==> src/rtl/psum_acc_pkg.sv <==
// Shared types and helpers for the partial-sum accumulator: FSM state, width helpers
// and the rounding/saturating rescale used when a dot-product result forms.
package psum_acc_pkg;

  typedef enum logic {ACCUM = 1'b0, HOLD = 1'b1} psum_state_e;

  // Wide enough that round-then-shift never wraps for any practical accumulator width.
  localparam int CALC_W = 64;
  typedef logic signed [CALC_W-1:0] calc_t;

  typedef struct packed {
    logic  sat;
    calc_t data;
  } sat_res_t;

  function automatic int acc_width(input int tree_w, input int acc_len);
    return tree_w + $clog2(acc_len);
  endfunction

  function automatic int cnt_width(input int acc_len);
    return (acc_len > 1) ? $clog2(acc_len) : 1;
  endfunction

  // Half-up rounding arithmetic right shift, then clamp to a signed out_w range.
  function automatic sat_res_t sat_round(input calc_t value, input int unsigned shift,
                                         input int unsigned out_w);
    sat_res_t    res;
    calc_t       half;
    calc_t       r;
    calc_t       maxv;
    calc_t       minv;
    int unsigned s;
    s = (shift > 62) ? 62 : shift;
    if (s == 0) begin
      r = value;
    end else begin
      half = calc_t'(1) <<< (s - 1);
      r    = (value + half) >>> s;
    end
    maxv = (calc_t'(1) <<< (out_w - 1)) - calc_t'(1);
    minv = -maxv - calc_t'(1);
    if (r > maxv) begin
      res.sat  = 1'b1;
      res.data = maxv;
    end else if (r < minv) begin
      res.sat  = 1'b1;
      res.data = minv;
    end else begin
      res.sat  = 1'b0;
      res.data = r;
    end
    return res;
  endfunction

endpackage

==> src/rtl/psum_accumulator_if.sv <==
// Handshake bundle between the adder tree / upstream source and the accumulator output side.
interface psum_accumulator_if #(
  parameter int TREE_OUT_WIDTH = 20,
  parameter int OUT_WIDTH      = 8
);
  logic                             in_valid;
  logic                             tree_en;
  logic signed [TREE_OUT_WIDTH-1:0] tree_sum;
  logic signed [OUT_WIDTH-1:0]      out_data;
  logic                             out_valid;
  logic                             out_ready;
  logic                             out_sat;

  modport master (
    output in_valid, tree_sum, out_ready,
    input  tree_en, out_data, out_valid, out_sat
  );

  modport slave (
    input  in_valid, tree_sum, out_ready,
    output tree_en, out_data, out_valid, out_sat
  );
endinterface

==> src/rtl/tree_valid_tracker.sv <==
// Shadow valid pipe for an adder tree that carries no valid of its own; shifts and
// freezes in lockstep with the tree's add enable.
module tree_valid_tracker #(
  parameter int DEPTH = 4
) (
  input  logic clk,
  input  logic rst_n,
  input  logic en,
  input  logic clear,
  input  logic vin,
  output logic vout
);

  logic [DEPTH-1:0] vpipe_q;
  logic [DEPTH-1:0] vpipe_d;

  always_comb begin
    vpipe_d = vpipe_q;
    if (clear) begin
      vpipe_d = '0;
    end else if (en) begin
      vpipe_d[0] = vin;
      for (int i = 1; i < DEPTH; i++) begin
        vpipe_d[i] = vpipe_q[i-1];
      end
    end
  end

  always_ff @(posedge clk or negedge rst_n) begin
    if (!rst_n) vpipe_q <= '0;
    else        vpipe_q <= vpipe_d;
  end

  assign vout = vpipe_q[DEPTH-1];

endmodule

==> src/rtl/psum_accumulator.sv <==
// Accumulates ACC_LEN valid adder-tree sums into one rounded, saturated result and
// drives the tree enable for backpressure. Optional ReLU via PSUM_ACC_RELU_EN.
module psum_accumulator
  import psum_acc_pkg::*;
#(
  parameter int TREE_OUT_WIDTH = 20,
  parameter int TREE_LATENCY   = 4,
  parameter int ACC_LEN        = 8,
  parameter int OUT_WIDTH      = 8,
  parameter int SHIFT_W        = 5
) (
  input  logic               clk,
  input  logic               rst_n,
  input  logic               clear,
  input  logic [SHIFT_W-1:0] shift,
  psum_accumulator_if.slave  bus
);

  localparam int ACC_WIDTH = acc_width(TREE_OUT_WIDTH, ACC_LEN);
  localparam int CNT_W     = cnt_width(ACC_LEN);

  typedef logic signed [ACC_WIDTH-1:0] acc_t;

  psum_state_e                 state_q, state_d;
  logic [CNT_W-1:0]            count_q, count_d;
  acc_t                        acc_q, acc_d;
  logic signed [OUT_WIDTH-1:0] out_data_q, out_data_d;
  logic                        out_sat_q, out_sat_d;

  logic                        tree_en;
  logic                        vlast;
  logic                        sum_take;
  logic                        last_sum;
  acc_t                        total;
  sat_res_t                    res;
  logic signed [OUT_WIDTH-1:0] res_data;
  logic                        unused_res_hi;

  // A pending, unaccepted result freezes the tree and the shadow valid pipe together.
  assign tree_en = !(state_q == HOLD && !bus.out_ready);

  tree_valid_tracker #(
    .DEPTH (TREE_LATENCY)
  ) u_vtrack (
    .clk   (clk),
    .rst_n (rst_n),
    .en    (tree_en),
    .clear (clear),
    .vin   (bus.in_valid),
    .vout  (vlast)
  );

  assign sum_take = vlast && tree_en;
  assign last_sum = sum_take && (count_q == CNT_W'(ACC_LEN - 1));
  assign total    = ((count_q == '0) ? acc_t'(0) : acc_q) + acc_t'(bus.tree_sum);

  always_comb begin
    res      = sat_round(calc_t'(total), 32'(shift), OUT_WIDTH);
    res_data = res.data[OUT_WIDTH-1:0];
`ifdef PSUM_ACC_RELU_EN
    if (res.data[CALC_W-1]) res_data = '0;
`endif
  end

  assign unused_res_hi = ^res.data[CALC_W-1:OUT_WIDTH];

  always_comb begin
    count_d = count_q;
    acc_d   = acc_q;
    if (clear) begin
      count_d = '0;
      acc_d   = '0;
    end else if (sum_take) begin
      count_d = last_sum ? '0 : count_q + CNT_W'(1);
      acc_d   = total;
    end
  end

  // FSM: next state
  always_comb begin
    state_d = state_q;
    if (clear) begin
      state_d = ACCUM;
    end else begin
      case (state_q)
        ACCUM:   if (last_sum) state_d = HOLD;
        HOLD:    if (bus.out_ready && !last_sum) state_d = ACCUM;
        default: state_d = ACCUM;
      endcase
    end
  end

  always_comb begin
    out_data_d = out_data_q;
    out_sat_d  = out_sat_q;
    if (clear) begin
      out_data_d = '0;
      out_sat_d  = 1'b0;
    end else if (last_sum) begin
      out_data_d = res_data;
      out_sat_d  = res.sat;
    end
  end

  always_ff @(posedge clk or negedge rst_n) begin
    if (!rst_n) begin
      state_q    <= ACCUM;
      count_q    <= '0;
      acc_q      <= '0;
      out_data_q <= '0;
      out_sat_q  <= 1'b0;
    end else begin
      state_q    <= state_d;
      count_q    <= count_d;
      acc_q      <= acc_d;
      out_data_q <= out_data_d;
      out_sat_q  <= out_sat_d;
    end
  end

  // FSM: outputs
  always_comb begin
    bus.tree_en   = tree_en;
    bus.out_valid = (state_q == HOLD);
    bus.out_data  = out_data_q;
    bus.out_sat   = out_sat_q;
  end

endmodule

==> src/flat_wrapper.sv <==
// flat-port wrapper written by rule: the top's interface ports become plain ports
module psum_accumulator_flat import psum_acc_pkg::*;
#(
  parameter int TREE_OUT_WIDTH = 20,
  parameter int TREE_LATENCY   = 4,
  parameter int ACC_LEN        = 8,
  parameter int OUT_WIDTH      = 8,
  parameter int SHIFT_W        = 5
)
  (clk, rst_n, clear, shift, bus_in_valid, bus_tree_sum, bus_out_ready, bus_tree_en, bus_out_data, bus_out_valid, bus_out_sat);
  psum_accumulator_if #(.TREE_OUT_WIDTH(TREE_OUT_WIDTH), .OUT_WIDTH(OUT_WIDTH)) bus_i ();
  input  logic clk;
  input  logic rst_n;
  input  logic clear;
  input  logic [SHIFT_W-1:0] shift;
  input wire logic [$bits(bus_i.in_valid)-1:0] bus_in_valid;
  input wire logic [$bits(bus_i.tree_sum)-1:0] bus_tree_sum;
  input wire logic [$bits(bus_i.out_ready)-1:0] bus_out_ready;
  output wire logic [$bits(bus_i.tree_en)-1:0] bus_tree_en;
  output wire logic [$bits(bus_i.out_data)-1:0] bus_out_data;
  output wire logic [$bits(bus_i.out_valid)-1:0] bus_out_valid;
  output wire logic [$bits(bus_i.out_sat)-1:0] bus_out_sat;
  assign bus_i.in_valid = bus_in_valid;
  assign bus_i.tree_sum = bus_tree_sum;
  assign bus_i.out_ready = bus_out_ready;
  assign bus_tree_en = bus_i.tree_en;
  assign bus_out_data = bus_i.out_data;
  assign bus_out_valid = bus_i.out_valid;
  assign bus_out_sat = bus_i.out_sat;
  psum_accumulator #(.TREE_OUT_WIDTH(TREE_OUT_WIDTH), .TREE_LATENCY(TREE_LATENCY), .ACC_LEN(ACC_LEN), .OUT_WIDTH(OUT_WIDTH), .SHIFT_W(SHIFT_W)) u_core (.clk(clk), .rst_n(rst_n), .clear(clear), .shift(shift), .bus(bus_i));
endmodule
==> config.mk <==
export PLATFORM = ihp-sg13g2
export DESIGN_NAME = psum_accumulator_flat
export DESIGN_NICKNAME = d
export VERILOG_FILES = /design/src/rtl/psum_acc_pkg.sv /design/src/rtl/psum_accumulator_if.sv /design/src/rtl/tree_valid_tracker.sv /design/src/rtl/psum_accumulator.sv /design/src/flat_wrapper.sv
export SDC_FILE = /design/constraint.sdc
export NUM_CORES = 1
export LEC_CHECK = 0
export BUFFER_PORTS_ARGS = -buffer_cell sg13g2_buf_1
export CAP_MARGIN = 25
export CORE_MARGIN = 24
export CORE_UTILIZATION = 50
export CTS_CLUSTER_SIZE = 7
export DETAILED_ROUTE_END_ITERATION = 6
export GPL_ROUTABILITY_DRIVEN = 0
export PLACE_DENSITY_LB_ADDON = 0.25
export SLEW_MARGIN = 20
export SYNTH_ARGS = -nofsm -noshare
export SYNTH_HDL_FRONTEND = slang
export SYNTH_SLANG_ARGS = --single-unit
==> constraint.sdc <==
create_clock -name clk -period 12.5 [get_ports clk]
set_clock_uncertainty 0.1 [all_clocks]
set_input_delay 2.5 -clock clk [delete_from_list [all_inputs] [get_ports clk]]
set_output_delay 2.5 -clock clk [all_outputs]
set_load 0.05 [all_outputs]
==> metrics.md, run 1 <==
| Metric | Value |
|---|---|
| Status | `finished clean` |
| Die Width | `226 um` |
| Clock share of power | `24.1%` |
| Clock H-tree levels | `3` |
| Placed cell count | `1409` |
| Leak | `989 nW` |
| Syn Inst Count | `1420` |
| CTS Hold Buffers Added | `0` |
| R2r setup slk | `7.39 ns` |
| Fin util | `50.6%` |
| Worst Hold End | `u_core.u_vtrack.vpipe_q[1]` |
| Remaining DRCs | `0` |
| Worst Hold Depth | `2` |
| Int Pwr | `273 uW` |
| Max-fanout violation count | `0` |
| # IOs | `41` |
| Crit start category | `input port` |
| RSZ-0062 raised after global routing | `false` |
| Final WS setup | `5.36 ns` |
| Metal3 WL | `17.3 mm` |
| Commonest cells in the netlist | `nor2_1 (171), nand2_1 (152), o21ai_1 (113)` |
| Vias | `10367` |
| Sequential element share of the synthesized area | `12.3%` |
| Setup violations, final | `0` |
| Reg clk slew, reported paths | `0.03 ns` |
| Power, Total | `395 uW` |
| Max Clk Rate | `140 MHz` |
| # diodes | `0` |
| Cell Pwr Density | `25.2 nW/um^2` |
| Final hold violation count | `0` |
| Vias in the first global route | `9770` |
| Cts repair resizes | `0` |
| Max FO, Critical Path | `8` |
| CTS sink count | `40` |
| Core Box Area | `31000 um^2` |
| Sequential power share | `44.6%` |
| Tmin final | `7.14 ns` |
| Nets | `1450` |
| Port-buffer cells | `40` |
| P_sw | `121 uW` |
| Share of cells above drive strength 1 | `2.89%` |
| Yosys top cell by area | `dfrbpq_1` |
| Post-CTS Setup Inserts | `0` |
| Crit end category | `register` |
| Metal4 wire len | `3.16 mm` |
| Slowest cell delay on critical path | `0.41 ns` |
| Via density | `7.31` |
| Setup Crit Path Kind | `input port to register` |
| Count of different cell masters after synthesis | `39` |
| Global-route wire length before repair | `62.9 mm` |
| Commonest register cell after synthesis | `dfrbpq_1` |
| Largest net degree at the start of global routing | `9` |
| Num CTS Buffers | `9` |
| Top cell type's share of synthesized area | `12.3%` |
| Max-cap violation count | `0` |
| Capturing point of the worst reg2reg path | `u_core.bus.out_data[0]` |
| GR Overflow Total | `0` |
| Cell chain of the critical path | `buf_1 -> a21o_1 -> a221oi_1 -> nor3_2 -> xnor2_1 -> nand4_1 -> a221oi_1 -> o21ai_1 -> a221oi_1 -> a221oi_1 -> nor2_2 -> a221oi_1 -> xnor2_1 -> a221oi_1 -> a221oi_1 -> nand4_1 -> a221oi_1 -> nand4_1 -> a21oi_2 -> nand2b_1 -> nand3_1` |
| Register area | `1960 um^2` |
| Relative slew slack | `74.6%` |
| DRT antenna net count | `0` |
| Num rows | `46` |
| Hold_ws | `0.201 ns` |
| Mapped Area | `15900 um^2` |
| CTS root buffer | `buf_8` |
| Tightest Pin Transition | `0.636 ns` |
| R2R Path Start | `u_core.count_q[0]` |
| Comb pwr share | `31.3%` |
| Hold/Removal Path Class | `register to register` |
| Syn. warnings | `1` |
| Worst endpoint data arrival time | `7.09 ns` |
| CTS tree | `done` |
| Post-Route WL | `39.6 mm` |
| WL Metal2 | `19.1 mm` |
| Mapped Avg Cell Area | `11.2 um^2` |
| Largest cells by area after synthesis | `dfrbpq_1 (12%), nor2_1 (7.8%), nand2_1 (6.9%)` |
| Maximum vdd ir drop | `758 uV` |
| Multi-input logic area | `12200 um^2` |
| Initial DRC count | `760` |
| Initial Utilization | `51.3%` |
| Die Span Y | `226 um` |
| Period utilization | `57.2%` |
| Hold_sp | `u_core.u_vtrack.vpipe_q[1]` |
| Final Max Tran Viols | `0` |
| Per-cell routed wire length | `27.9 um` |
| Router iterations before antenna repair | `5` |
| CP max stage cell | `a221oi_1` |
| Final instance area | `15700 um^2` |
| Die ar. | `51200 um^2` |
| WP data required | `12.45 ns` |
| Area grow syn2layout | `-1.22%` |
| Worst-Skew Late Latency | `0.18 ns` |
| Cell mode on critical path | `a221oi_1` |
| FF+latch count, synth | `40` |
| Fill count | `1983` |
| R2r worst-path depth | `22` |
| Global-route usage over all layers | `10.1%` |
| N_taps | `0` |
| DP Wirelength | `32.1 mm` |
| Switching Share | `30.7%` |
| Placed Area | `15500 um^2` |
| Final Non-Filler Cells | `1418` |
| Initial antenna violation count | `0` |
| Fin Setup TNS | `0 ns` |
| Syn Nets | `1450` |
| Most common cell in the netlist | `nor2_1` |
| Post-place setup slack | `5.30 ns` |
| Clk buf depth | `2` |
[layout make-up]
| class | instances | area share [%] |
|---|---|---|
| Sequential cell | 40 | 12.5 |
| Inverter | 44 | 1.55 |
| Timing Repair Buffer | 142 | 6.57 |
| Multi-Input combinational cell | 1183 | 78.0 |
| Clock buffer | 9 | 1.35 |
[routing by layer]
layer   share of wire (%)  global-route usage [%]  vias up
Metal5              0.018                       0        -
Metal4                8.0                   0.546        2
Metal3                 44                    15.6      479
Metal2                 48                    25.5     4809
Metal1                  -                       -     5077
[placed cells by master (no fill, tap or decap), drive strengths merged]
cell type / Yosys / layout
nor2: 175 / 175
nand2: 156 / 156
buf: 153 / 151
a21oi: 116 / 116
o21ai: 113 / 113
a221oi: 68 / 68
nor3: 66 / 66
nand3: 65 / 65
xnor2: 53 / 53
inv: 44 / 44
a21o: 42 / 42
and2: 41 / 41
dfrbpq: 40 / 40
a22oi: 38 / 38
or2: 34 / 34
mux2: 33 / 33
nor4: 33 / 33
nand4: 23 / 23
nor2b: 22 / 22
nand2b: 21 / 21
and3: 18 / 18
or3: 15 / 15
xor2: 15 / 15
mux4: 11 / 11
nand3b: 9 / 9
and4: 8 / 8
or4: 8 / 8
[logic make-up (layout without fill, tap and decap cells)]
logic type,Yosys count,count (layout),synth area share (%)
xor gates and xnor gates,68,68,6.22
AOI/OAI and AO/OA,377,377,25.5
muxes,44,44,6.42
buffers and inverters,197,195,10.6
DFF,40,40,12.3
and+or+nand+nor,694,694,39.0
[flip-flops by register name (all words and copies together) (netlist names)]
register and cells:
u_core.acc_q 23, u_core.bus.out_data 8, u_core.u_vtrack.vpipe_q 4, u_core.count_q 3, u_core.bus.out_sat 1, u_core.bus.out_valid 1
[worst max path at each step]
| stage | depth (start not counted) | start | to |
|---|---|---|---|
| after detailed placement | 21 | bus_tree_sum[1] | u_core.bus.out_data[0] |
| final | 21 | bus_tree_sum[1] | u_core.bus.out_data[0] |
| after global routing | 21 | bus_tree_sum[1] | u_core.bus.out_data[1] |
| after floorplan | 25 | bus_tree_sum[1] | u_core.bus.out_data[0] |
| after global placement | 21 | bus_tree_sum[1] | u_core.bus.out_data[0] |
| after CTS | 21 | bus_tree_sum[1] | u_core.bus.out_data[0] |
[power groups by stage]
stage | clock, mW | sequential [mW] | combinational (mW)
after floorplan | 0 | 0.177 | 0.0939
after global placement | 0 | 0.178 | 0.119
after detailed placement | 0 | 0.178 | 0.120
after CTS | 0.0971 | 0.176 | 0.121
after global routing | 0.103 | 0.176 | 0.134
final | 0.0953 | 0.176 | 0.123
[worst max-delay path: cells and delay by family]
kind,cells,cell delay (ns)
simple gates,7,1.11
compound gates,11,2.83
buf+inv,1,0.12
xor+xnor,2,0.53
No activity file was read; power rests on OpenSTA's default activity.
==> run 2: changes to the inputs <==
==> constraint.sdc (replaced) <==
create_clock -name clk -period 6.34 [get_ports clk]
set_clock_uncertainty 0.1 [all_clocks]
set_input_delay 1.268 -clock clk [delete_from_list [all_inputs] [get_ports clk]]
set_output_delay 1.268 -clock clk [all_outputs]
set_load 0.05 [all_outputs]
==> run 2 against run 1 <==
  * Worst setup slack got worse by 4.9 ns
  * Final area increased by 0.20%
  * Global-route usage about the same
  * Power increased by 97%
  * Critical endpoint is now u_core.bus.out_data[2]
==> metrics.md, run 2 (same netlist as run 1, synthesis figures left out) <==
| Metric | Value |
|---|---|
| Num CTS Buffers | `9 (unchanged)` |
| Tightest Pin Transition | `0.629 ns (-0.00647 ns)` |
| Maximum vdd ir drop | `2030 uV (+170%)` |
| RSZ-0062 raised after global routing | `false` |
| Setup Crit Path Kind | `input port to register` |
| WP data required | `6.29 ns (-6.16 ns)` |
| Initial DRC count | `777 (+2.2%)` |
| Largest net degree at the start of global routing | `9 (unchanged)` |
| Metal4 wire len | `3.50 mm (+11%)` |
| Relative slew slack | `74.9% (+0.26 points)` |
| Setup violations, final | `0 (unchanged)` |
| Reg clk slew, reported paths | `0.03 ns (about the same)` |
| Hold/Removal Path Class | `register to register` |
| Top reg by flops | `u_core.acc_q` |
| Metal2 Usage GRT | `25.6% (+0.068 points)` |
| WL Metal2 | `18.8 mm (-1.5%)` |
| # diodes | `0 (unchanged)` |
| Cell Pwr Density | `49.6 nW/um^2 (+97%)` |
| Max FO, Critical Path | `8 (unchanged)` |
| CP max stage cell | `a221oi_1` |
| Leak | `983 nW (-0.66%)` |
| Worst-Skew Late Latency | `0.19 ns (about the same)` |
| Max-cap violation count | `0 (unchanged)` |
| DRT antenna net count | `0 (unchanged)` |
| Nets | `1454 (+0.28%)` |
| Crit start category | `input port` |
| GR Overflow Total | `0 (unchanged)` |
| Port-buffer cells | `40 (unchanged)` |
| Crit end category | `register` |
| Num rows | `46 (unchanged)` |
| Core Box Area | `31000 um^2 (unchanged)` |
| Cts repair resizes | `0 (unchanged)` |
| Router iterations before antenna repair | `5 (unchanged)` |
| Vias in the first global route | `9617 (-1.6%)` |
| Area grow syn2layout | `-1.03%` |
| Global-route wire length before repair | `62.3 mm (-1.0%)` |
| Clock H-tree levels | `3 (unchanged)` |
| Die Span Y | `226 um (unchanged)` |
| CTS root buffer | `buf_8` |
| Global route hottest layer | `Metal2` |
| Fin Setup TNS | `0 ns (unchanged)` |
| Tmin final | `5.86 ns` |
| Final WS setup | `0.479 ns (-4.88 ns)` |
| Post-place setup slack | `0.450 ns (-4.85 ns)` |
| Clk buf depth | `2 (unchanged)` |
| Via density | `7.36 (+0.64%)` |
| Metal4 Track Usage GR | `0.333% (-0.21 points)` |
| DP Wirelength | `32.6 mm (+1.5%)` |
| Global-route usage over all layers | `10.1% (-0.041 points)` |
| N_taps | `0 (unchanged)` |
| Vias | `10463 (+0.93%)` |
| Post-CTS Setup Inserts | `0 (unchanged)` |
| Status | `finished clean` |
| Slowest cell delay on critical path | `0.43 ns (+0.02 ns)` |
| Period utilization | `92.4%` |
| CTS Hold Buffers Added | `0 (unchanged)` |
| # IOs | `41 (unchanged)` |
| Per-cell routed wire length | `28.1 um (+0.76%)` |
| Final hold violation count | `0 (unchanged)` |
| Die Width | `226 um (unchanged)` |
| CTS tree | `done` |
| Post-Route WL | `40.0 mm (+1.0%)` |
| Remaining DRCs | `0 (unchanged)` |
| Cell mode on critical path | `a221oi_1` |
| Share of cells above drive strength 1 | `2.95% (+0.062 points)` |
| Cell chain of the critical path | `buf_1 -> a21o_1 -> a221oi_1 -> nor3_2 -> xnor2_1 -> nand4_1 -> a221oi_1 -> o21ai_1 -> a221oi_1 -> a221oi_1 -> nor2_2 -> a221oi_1 -> xnor2_1 -> a221oi_1 -> a221oi_1 -> nand4_1 -> a221oi_1 -> nand4_1 -> a21oi_2 -> o21ai_1 -> nand3_1` |
| CTS sink count | `40 (unchanged)` |
| Die ar. | `51200 um^2 (unchanged)` |
| Fin util | `50.7% (+0.10 points)` |
| Final Max Tran Viols | `0 (unchanged)` |
| Metal3 WL | `17.6 mm (+1.7%)` |
| Max Clk Rate | `171 MHz` |
| Initial Utilization | `51.3% (unchanged)` |
| Initial antenna violation count | `0 (unchanged)` |
| GRT Metal3 Usage | `15.6% (-0.033 points)` |
| Power, Total | `780 uW (+97%)` |
| Worst endpoint data arrival time | `5.81 ns (-1.28 ns)` |
| Max reg flops | `23 (unchanged)` |
| Most frequent cells in the layout | `nor2_1 (171), nand2_1 (152), buf_1 (145), o21ai_1 (113), a21oi_1 (110)` |
| Commonest non-fill, non-tap cell in the layout | `nor2_1` |
| Max-fanout violation count | `0 (unchanged)` |
-- run 2: changes by cell type in the layout (fill, tap and decap cells not counted) --
| cell | delta |
|---|---|
| buf_1 | +3 |
| buf_2 | +1 |
-- run 2: final timing paths --
| check | endpoint | start | depth (start not counted) | slack, ns |
|---|---|---|---|---|
| worst max-delay path | u_core.bus.out_data[2] | bus_tree_sum[1] | 21 | 0.48 |
| worst min-delay path | u_core.u_vtrack.vpipe_q[1] | u_core.u_vtrack.vpipe_q[0] | 2 | 0.20 |
| worst max register to register | u_core.bus.out_data[2] | u_core.count_q[0] | 23 | 1.24 |
| worst min register to register | u_core.u_vtrack.vpipe_q[1] | u_core.u_vtrack.vpipe_q[0] | 2 | 0.20 |
| max in group asynchronous | u_core.bus.out_data[2] | rst_n | 4 | 4.03 |
| min in group asynchronous | u_core.acc_q[19] | rst_n | 1 | 1.30 |
-- run 2: layer usage --
metal | vias up | share of wire (%)
Metal5 | - | 0.16
Metal3 | 543 | 44
Metal4 | 8 | 8.7
Metal2 | 4830 | 47
Metal1 | 5082 | -
-- run 2: critical path, delay by kind of cell --
kind | cells | cell delay, ns
buffers and inverters | 1 | 0.11
xor gates and xnor gates | 2 | 0.49
AOI/OAI and AO/OA | 12 | 2.95
and+or+nand+nor | 6 | 1.00
-- run 2: per-stage QoR --
| stage | std cells | hold slack [ns] | area (um^2) |
|---|---|---|---|
| global placement | 1413 | 0.184 | 15500 |
| global route | 1422 | 0.207 | 15700 |
| detailed placement | 1413 | 0.192 | 15500 |
| CTS | 1422 | 0.200 | 15700 |
| finish | 1422 | 0.198 | 15700 |
| floorplan | 1420 | 0.173 | 15900 |
-- run 2: final cells by class --
cell class                 count  area (um^2)
clock buffer                   9          212
fill                        2007        15300
inverter                      44          243
multi-input combinational   1183        12200
sequential                    40         1960
timing repair buffer         146         1060
-- run 2: where the power goes --
| part | internal [mW] | switching [mW] |
|---|---|---|
| sequential | 0.345 | 0.00241 |
| combinational | 0.0882 | 0.156 |
| clock | 0.105 | 0.0829 |
| total | 0.538 | 0.241 |
==> run 3: changes to the inputs <==
--- a/config.mk
+++ b/config.mk
@@ -9,11 +9,11 @@
 export CAP_MARGIN = 25
 export CORE_MARGIN = 24
 export CORE_UTILIZATION = 50
-export CTS_CLUSTER_SIZE = 7
 export DETAILED_ROUTE_END_ITERATION = 6
 export GPL_ROUTABILITY_DRIVEN = 0
 export PLACE_DENSITY_LB_ADDON = 0.25
 export SLEW_MARGIN = 20
 export SYNTH_ARGS = -nofsm -noshare
 export SYNTH_HDL_FRONTEND = slang
+export SYNTH_HIERARCHICAL = 1
 export SYNTH_SLANG_ARGS = --single-unit
==> constraint.sdc (replaced) <==
create_clock -name clk -period 7.1 [get_ports clk]
set_clock_uncertainty 0.1 [all_clocks]
set_input_delay 1.42 -clock clk [delete_from_list [all_inputs] [get_ports clk]]
set_output_delay 1.42 -clock clk [all_outputs]
set_load 0.05 [all_outputs]
==> run 3 against run 2 <==
  * Global-route usage fell by 0.32 points
  * Sequential share of layout area fell by 0.75 points
  * Die area up 8.1%
  * First-iteration DRC count down 7.5%
  * Clock power shrank 8%
  * Power is 7.9% lower
  * Final area increased by 6.4%
  * Critical path type unchanged
  * Largest cell class unchanged
==> metrics.md, run 3 <==
| Metric | Value |
|---|---|
| Status | `finished clean` |
| Num CTS Buffers | `9 (unchanged)` |
| Syn Nets | `1611 (+11%)` |
| Port-buffer cells | `40 (unchanged)` |
| Sequential element share of the synthesized area | `11.2% (-1.2 points)` |
| Yosys top cell by area | `dfrbpq_1` |
| GR Overflow Total | `0 (unchanged)` |
| Vias | `10969 (+4.8%)` |
| Initial antenna violation count | `0 (unchanged)` |
| Post-CTS Setup Inserts | `0 (unchanged)` |
| Hold_sp | `u_core/u_vtrack/vpipe_q[1]` |
| Via density | `7.18 (-2.4%)` |
| Worst-Skew Late Latency | `0.19 ns (about the same)` |
| Count of different cell masters after synthesis | `34 (-13%)` |
| Router iterations before antenna repair | `4 (-1)` |
| Initial DRC count | `719 (-7.5%)` |
| Nets | `1560 (+7.3%)` |
| Max reg flops | `23 (unchanged)` |
| Post-Route WL | `41.3 mm (+3.4%)` |
| N_taps | `0 (unchanged)` |
| Critical Path Start | `bus_tree_sum[2]` |
| Reg clk slew, reported paths | `0.03 ns (about the same)` |
| # IOs | `41 (unchanged)` |
| Global-route usage over all layers | `9.77% (-0.32 points)` |
| R2R Path Start | `u_core/count_q[1]` |
| Cell Pwr Density | `43.0 nW/um^2 (-13%)` |
| Final hold violation count | `0 (unchanged)` |
| Top reg by flops | `u_core/acc_q` |
| Commonest register cell after synthesis | `dfrbpq_1` |
| CTS sink count | `40 (unchanged)` |
| Worst endpoint data arrival time | `5.53 ns (-0.28 ns)` |
| Per-cell routed wire length | `27.1 um (-3.8%)` |
| Hold_ws | `0.199 ns (+0.000709 ns)` |
| Period utilization | `78.5%` |
| WP depth | `21 (unchanged)` |
| Final instance area | `16700 um^2 (+6.4%)` |
| RSZ-0062 raised after global routing | `false` |
| Die Span Y | `235 um (+4.0%)` |
| CTS tree | `done` |
| Worst Setup EP | `u_core/bus.out_data[2]` |
| Core Box Area | `34000 um^2 (+9.7%)` |
| Syn. warnings | `5 (+4)` |
| Max Clk Rate | `179 MHz` |
| Crit end category | `register` |
| WP data required | `7.05 ns (+0.76 ns)` |
| Placed Area | `16500 um^2 (+6.5%)` |
| Maximum vdd ir drop | `1170 uV (-43%)` |
| Top cell type's share of synthesized area | `11.2% (-1.2 points)` |
| R2r setup slk | `2.34 ns (+1.10 ns)` |
| Global-route wire length before repair | `65.2 mm (+4.6%)` |
| Share of cells above drive strength 1 | `1.96% (-0.99 points)` |
| Largest net degree at the start of global routing | `9 (unchanged)` |
| Capturing point of the worst reg2reg path | `u_core/bus.out_data[2]` |
| Tmin final | `5.58 ns` |
| CTS Hold Buffers Added | `0 (unchanged)` |
| Leak | `1110 nW (+13%)` |
| Clk buf depth | `2 (unchanged)` |
| Most frequent cells in the layout | `buf_1 (166), nor2_1 (165), nand2_1 (143), o21ai_1 (128), a21oi_1 (114)` |
| Slowest cell delay on critical path | `0.40 ns (-0.03 ns)` |
| Setup Crit Path Kind | `input port to register` |
| Tightest Pin Transition | `0.631 ns (+0.00166 ns)` |
| Commonest non-fill, non-tap cell in the layout | `buf_1` |
| Cts repair resizes | `0 (unchanged)` |
| CP max stage cell | `a221oi_1` |
| Setup violations, final | `0 (unchanged)` |
| Cell mode on critical path | `a221oi_1` |
| # diodes | `0 (unchanged)` |
| Delay-heaviest family, CP | `compound AO/OA/AOI/OAI gates` |
| CTS root buffer | `buf_8` |
| Num rows | `48 (+4.3%)` |
| Relative slew slack | `74.8% (about the same)` |
| Cell chain of the critical path | `buf_1 -> buf_1 -> a21oi_1 -> a221oi_1 -> buf_1 -> o21ai_1 -> nand2_1 -> a221oi_1 -> xnor2_1 -> a221oi_1 -> o21ai_1 -> nor4_1 -> a221oi_1 -> o21ai_1 -> mux2_1 -> and3_1 -> a221oi_1 -> nand4_1 -> nor4_2 -> a21oi_2 -> o21ai_1` |
| Fin Setup TNS | `0 ns (unchanged)` |
| Commonest cells in the netlist | `nor2_1 (165), nand2_1 (143), o21ai_1 (128)` |
| Area grow syn2layout | `-4.62%` |
| Clock H-tree levels | `3 (unchanged)` |
| Most common cell in the netlist | `nor2_1` |
| Mapped Area | `17500 um^2 (+10%)` |
| Max-cap violation count | `0 (unchanged)` |
| DP Wirelength | `33.7 mm (+3.6%)` |
| Die ar. | `55300 um^2 (+8.1%)` |
| Die Width | `235 um (+4.0%)` |
| Initial Utilization | `51.6% (+0.32 points)` |
| Max-fanout violation count | `0 (unchanged)` |
| Mapped Avg Cell Area | `11.1 um^2 (-0.87%)` |
| Max FO, Critical Path | `8 (unchanged)` |
| Hold/Removal Path Class | `register to register` |
| Remaining DRCs | `0 (unchanged)` |
| Final Max Tran Viols | `0 (unchanged)` |
| Power, Total | `718 uW (-7.9%)` |
| Syn Inst Count | `1581 (+11%)` |
| DRT antenna net count | `0 (unchanged)` |
| R2r worst-path depth | `24 (+4.3%)` |
| Worst Path Buf+Inv | `3 (+2)` |
| Vias in the first global route | `10345 (+7.6%)` |
| Largest cells by area after synthesis | `dfrbpq_1 (11%), nor2_1 (6.8%), o21ai_1 (6.6%)` |
| Crit start category | `input port` |
| FF+latch count, synth | `40 (unchanged)` |
-- run 3: cell count changes in the layout (fill, tap and decap cells not counted), sizes merged, moves of 8 or more --
cell   previous run  this run
a21o             42        52
o21ai           113       128
nand2           156       143
nand3            65        55
and2             41        66
or4               8        18
a21oi           116       124
buf             155       175
nor3             66        74
nor2b            22        44
-- run 3: report_power, final --
part,total (mW),internal [mW],switching [mW]
sequential,0.310,0.308,0.00213
clock,0.173,0.0933,0.0785
combinational,0.235,0.0858,0.149
total,0.718,0.487,0.230
-- run 3: final cells by class --
cell class	instances	area [um^2]
fillers	2195	17300
multi-input cells	1272	13100
inverters	41	223
flip-flops and latches	40	1960
repair buffers	166	1200
clock buffers	9	212
-- run 3: tightest hold or removal path: cells and delay by family, from the launching register on --
| family | cells | cell delay [ns] |
|---|---|---|
| AND/OR/NAND/NOR | 1 | 0.03 |
| AO/OA/AOI/OAI | 1 | 0.05 |
| flip-flops | 1 | 0.18 |
-- run 3: worst min-delay path by stage --
stage / endpoint / slack, ns / depth (start not counted)
floorplan: u_core/u_vtrack/vpipe_q[2] / 0.17 / 2
global placement: u_core/u_vtrack/vpipe_q[1] / 0.20 / 2
detailed placement: u_core/u_vtrack/vpipe_q[2] / 0.19 / 2
CTS: u_core/u_vtrack/vpipe_q[2] / 0.20 / 2
global route: u_core/u_vtrack/vpipe_q[1] / 0.22 / 2
finish: u_core/u_vtrack/vpipe_q[2] / 0.20 / 2
-- run 3: through the flow --
step	setup slack (ns)	instances	utilization [%]
6_report	1.52	1528	49.2
2_1_floorplan	2.42	1581	-
3_3_place_gp	1.51	1519	48.6
4_1_cts	1.60	1528	49.2
3_5_place_dp	1.40	1519	48.6
5_1_grt	1.20	1528	49.2
-- run 3: logic make-up (layout without fill, tap and decap cells) --
| group | Yosys count | after routing | share of synthesized area [%] |
|---|---|---|---|
| flops | 40 | 40 | 11.2 |
| compound gates | 405 | 405 | 24.7 |
| buf+inv | 269 | 216 | 14.0 |
| xor+xnor | 79 | 79 | 6.54 |
| simple gates | 743 | 743 | 38.3 |
| mux | 45 | 45 | 5.23 |
-- run 3: metal layers --
layer / GRT usage, % / part of all wire, % / wire length [um] / vias up
Metal5: 0 / 0.16 / 66 / -
Metal4: 0.428 / 6.0 / 2460 / 7
Metal3: 16.4 / 47 / 19400 / 459
Metal2: 22.9 / 47 / 19400 / 5077
Metal1: - / - / - / 5426
